$ cat src/rtl/pc_reg.sv
// pc_reg: program counter with previous-PC history, alignment flag and, when
// PC_TRACE_EN is defined, redirect classification, saturating load counters and a trace monitor.
module pc_reg #(
  parameter int                WIDTH       = 32,
  parameter logic [WIDTH-1:0]  RESET_VALUE = '0,
  parameter int unsigned       STEP        = 4
) (
  input  logic             clk,
  input  logic             reset,
  input  logic [WIDTH-1:0] d,
  output logic [WIDTH-1:0] q,
  output logic [WIDTH-1:0] q_prev,
  output logic             misaligned,
  output logic             redirect,
  output logic [WIDTH-1:0] seq_count,
  output logic [WIDTH-1:0] redir_count
);
  if (WIDTH < 2 || (WIDTH < 32 && (64'(STEP) >> WIDTH) != 64'd0)) begin : g_bad_cfg
    $error("pc_reg: WIDTH must be >= 2 and STEP must fit in WIDTH bits");
  end
  logic [WIDTH-1:0] pc_q, prev_q;
  always_ff @(posedge clk or posedge reset) begin
    if (reset) begin
      pc_q   <= RESET_VALUE;
      prev_q <= RESET_VALUE;
    end else begin
      pc_q   <= d;
      prev_q <= pc_q;
    end
  end
  assign q          = pc_q;
  assign q_prev     = prev_q;
  assign misaligned = |pc_q[1:0];
`ifdef PC_TRACE_EN
  logic             redir_d, redir_q;
  logic [WIDTH-1:0] seq_d, seq_q, rc_d, rc_q;
  // the add wraps modulo 2^WIDTH, so 0 after the top word counts as sequential
  always_comb begin
    redir_d = d != pc_q + WIDTH'(STEP);
    seq_d   = (!redir_d && seq_q != '1) ? seq_q + WIDTH'(1) : seq_q;
    rc_d    = (redir_d && rc_q != '1) ? rc_q + WIDTH'(1) : rc_q;
  end
  always_ff @(posedge clk or posedge reset) begin
    if (reset) begin
      redir_q <= 1'b0;
      seq_q   <= '0;
      rc_q    <= '0;
    end else begin
      redir_q <= redir_d;
      seq_q   <= seq_d;
      rc_q    <= rc_d;
    end
  end
  assign redirect    = redir_q;
  assign seq_count   = seq_q;
  assign redir_count = rc_q;
`ifndef SYNTHESIS
  always @(posedge clk) begin
    #2;
    $display("%0d", q);
  end
`endif
`else
  assign redirect    = 1'b0;
  assign seq_count   = '0;
  assign redir_count = '0;
`endif
endmodule

$ cat config.mk
export PLATFORM = asap7
export DESIGN_NAME = pc_reg
export DESIGN_NICKNAME = d
export VERILOG_FILES = /design/src/rtl/pc_reg.sv
export SDC_FILE = /design/constraint.sdc
export NUM_CORES = 1
export LEC_CHECK = 0
export ABC_AREA = 1
export BUFFER_PORTS_ARGS = -buffer_cell BUFx3_ASAP7_75t_R
export CAP_MARGIN = 20
export CORE_UTILIZATION = 47
export CORNER = TC
export CTS_CLUSTER_DIAMETER = 50
export CTS_CLUSTER_SIZE = 20
export DETAILED_ROUTE_END_ITERATION = 7
export GPL_ROUTABILITY_DRIVEN = 0
export PLACE_DENSITY = 0.86
export SLEW_MARGIN = 20
export SYNTH_ARGS = -nofsm -noshare
export SYNTH_HDL_FRONTEND = slang
export SYNTH_SLANG_ARGS = --single-unit
$ cat constraint.sdc
# times in ps, capacitances in fF
create_clock -name clk -period 225 [get_ports clk]
set_input_delay 0 -clock clk [delete_from_list [all_inputs] [get_ports clk]]
set_output_delay 0 -clock clk [all_outputs]
set_load 2 [all_outputs]
==> summary.md <==
| Metric | Value |
|---|---|
| Worst-path cell chain | NAND2x2 > BUFx3 |
| Share of layout cells above drive strength 1 | 0.6379 |
| Clock Pin Slew Worst Setup and Hold Paths | 36 ps |
| Clock Latency Late Sink | 62 ps |
| Post-route ant nets | 0 |
| Post-DP Area | 44.37 sq um |
| CP max FO | 2 |
| Cts bufs inserted | 9 |
| CTS tree | done |
| Skew final | 5.930 ps |
| Reg2Reg Capture Point | q_prev[0]$_DFF_PP0_ |
| Synth area leader | DFFASRHQNx1 |
| Starting DRT DRC Count | 54 |
| Fin crit share | 0.8428 |
| Vias | 3053 |
| Clock Sinks | 64 |
| Register Area | 24.26 sq um |
| DR WL M4 | 184 um |
| # nets final | 562 |
| Core ar. | 67.36 sq um |
| Pins Over Slew Limit | 0 |
| Root buffer cell | BUFx2 |
| Die Span Y | 10.38 um |
| Vias in the first global route | 2709 |
| Reg2Reg Depth | 1 |
| Worst IR Drop VDD | 3712 uV |
| M3 routed WL | 613 um |
| Final setup vio count | 0 |
| NetSw | 0.0002102 W |
| Yosys warnings | 1 |
| Ant. Diodes | 0 |
| Clk pwr share | 0.360 |
| Part of the power in combinational logic | 0.217 |
| Fillers | 204 |
| DR vias/cell | 5.148 |
| Multi-input gate area | 0.1458 sq um |
| Synth top area share | 0.7347 |
| CP max stage cell | DFFASRHQNx1 |
| Flop pwr share | 0.424 |
| Setup bufs post-CTS | 0 |
| Hold Path Class | input port to flop |
| Mapped cell area | 33.02 sq um |
| Final Hold Viols | 0 |
| Leak | 38.37 nW |
| CTS H-tree depth | 3 |
| I/O Buffers | 98 |
| Post-detail-place hpwl | 542 um |
| First-pass GRT wire length | 1.389 mm |
| DRC Markers | 0 |
| Crit start category | flop |
| #FFs+latches synth | 64 |
| Setup Slack @ Placement | 116.6 ps |
| Mapped Cells | 197 |
| RSZ-0062 raised after global routing | false |
| R2R Setup Slk | 112 ps |
| Setup WS post-layout | 35.38 ps |
| Wl on M2 | 289 um |
| Worst EP arrival | 190 ps |
| Crit path time final | 189.6 ps |
| Worst relative slew slack | 0.7468 |
| Main combinational cell family by area after synthesis | buffers and inverters |
| Compound-cell area share of the yosys netlist | 0 |
| Crit. Startpoint | q[0]$_DFF_PP0_ |
| Max-Cap Viols | 0 |
| Syn_area_per_cell | 0.1676 sq um |
| Synth unique cells | 6 |
| Starting density of the core | 0.4903 |
| Worst setup path end | misaligned |
| Pin count of the biggest net entering global routing | 65 |
| Per-cell routed wire length | 2.008 um |
| Die width | 10.38 um |
| CP max stage delay | 80 ps |
| Routed WL | 1.191 mm |
| Util after Layout | 0.8561 |
| XOR/XNOR Fraction of Synth Area | 0 |
| Grt total ovfl | 0 |
| Overall routing resource usage | 0.1054 |
| Capturing element type of the critical path | output port |
| Placement Rows | 30 |
| Post-synthesis adder-cell area fraction | 0 |
| Required time of the critical path | 225 ps |
| Setup TNS | 0 ps |
| Fin area | 57.66 sq um |
| Synth-to-layout area growth | 74.61% |
| Setup CP Type | flop to output port |
| Clk buf depth | 2 |
| FMAX | 5274 MHz |
| Detailed Routing Iterations Pass 1 | 2 |
| Ranking of synthesized cells by area | DFFASRHQNx1 73%, BUFx2 14%, INVx2 11%, NAND2x2 0.44%, TIEHIx1 0.13% |
| Measured slew at the worst slew-check pin | 81.02 ps |
| Pwr dens | 11870 mW/mm^2 |
| Register area share after synthesis | 0.7347 |
| Int Pwr | 0.0004744 W |
| R2R Path Start | q[0]$_DFF_PP0_ |
| Sw Ratio | 0.3070 |
| Status | finished clean |
| Io pins | 164 |
| Full die area | 107.8 sq um |
| Post-synthesis simple-gate area fraction | 0.004415 |
-- cell usage after synthesis (all sizes together) --
cell type / n
TIELO: 1
INV: 65
DFFASRHQN: 64
BUF: 65
NAND2: 1
TIEHI: 1
-- flip-flops by register name (all words and copies together), names as in the netlist --
signal,flops
q_prev,32
q,32
-- timing repair --
item | CTS | global route
endpoints found under the hold margin | 96 | 20
hold buffers | 103 | 56
gates resized for setup | 0 | 0
-- metal layers --
layer / GRT usage / share of wire
M4: 0.05132 / 0.15
M5: 0.06538 / 0.087
M7: 0 / 0
M6: 0 / 0
M3: 0.2495 / 0.51
M2: 0.1463 / 0.24
-- layout by cell type (no fill, tap or decap), drive strengths merged --
cell	count
NAND2	1
TIEHI	64
BUF	273
DFFASRHQN	64
INV	66
TIELO	65
-- worst min path at each step --
stage	startpoint	to	slack [ps]	depth (start not counted)
6_report	d[15]	q[15]$_DFF_PP0_	3	5
5_1_grt	d[15]	q[15]$_DFF_PP0_	-3	5
4_1_cts	d[2]	q[2]$_DFF_PP0_	-34	3
3_5_place_dp	d[30]	q[30]$_DFF_PP0_	4	1
3_3_place_gp	d[13]	q[13]$_DFF_PP0_	4	1
2_1_floorplan	d[0]	q[0]$_DFF_PP0_	-10	0
-- cell type report --
type / instances / area share
clock inverters: 1 / 0.001264
clock buffers: 15 / 0.02832
well taps: 60 / 0.03034
inverters: 65 / 0.06574
repair buffers: 258 / 0.3532
flip-flops and latches: 64 / 0.4207
tie cells: 129 / 0.09785
multi-input cells: 1 / 0.002528
-- worst max-delay path, delay by kind of cell, from the launching register on --
family	cells	cell delay [ps]
simple gates	1	22
buf+inv	1	23
flops	1	80
-- stage by stage --
step	std cells	hold WS (ps)	total power, W
floorplan	324	-10.38	0.0003622
global placement	418	4.014	0.0003875
detailed placement	418	4.084	0.0003892
CTS	537	-33.63	0.0006476
global route	593	-2.870	0.0006962
finish	593	2.611	0.0006846
-- kinds of logic (layout without fill, tap and decap cells) --
logic type	Yosys count	after routing
other	2	129
and+or+nand+nor	1	1
buffers and inverters	130	339
DFF	64	64
-- power by group through the flow --
stage	Combinational [W]	Sequential, W	Clock, W
2_1_floorplan	0.0000657	0.000296	0
3_3_place_gp	0.0000910	0.000296	0
4_1_cts	0.000122	0.000289	0.000237
5_1_grt	0.000153	0.000291	0.000252
6_report	0.000148	0.000290	0.000246
3_5_place_dp	0.0000921	0.000297	0
No activity file was read; power rests on OpenSTA's default activity.
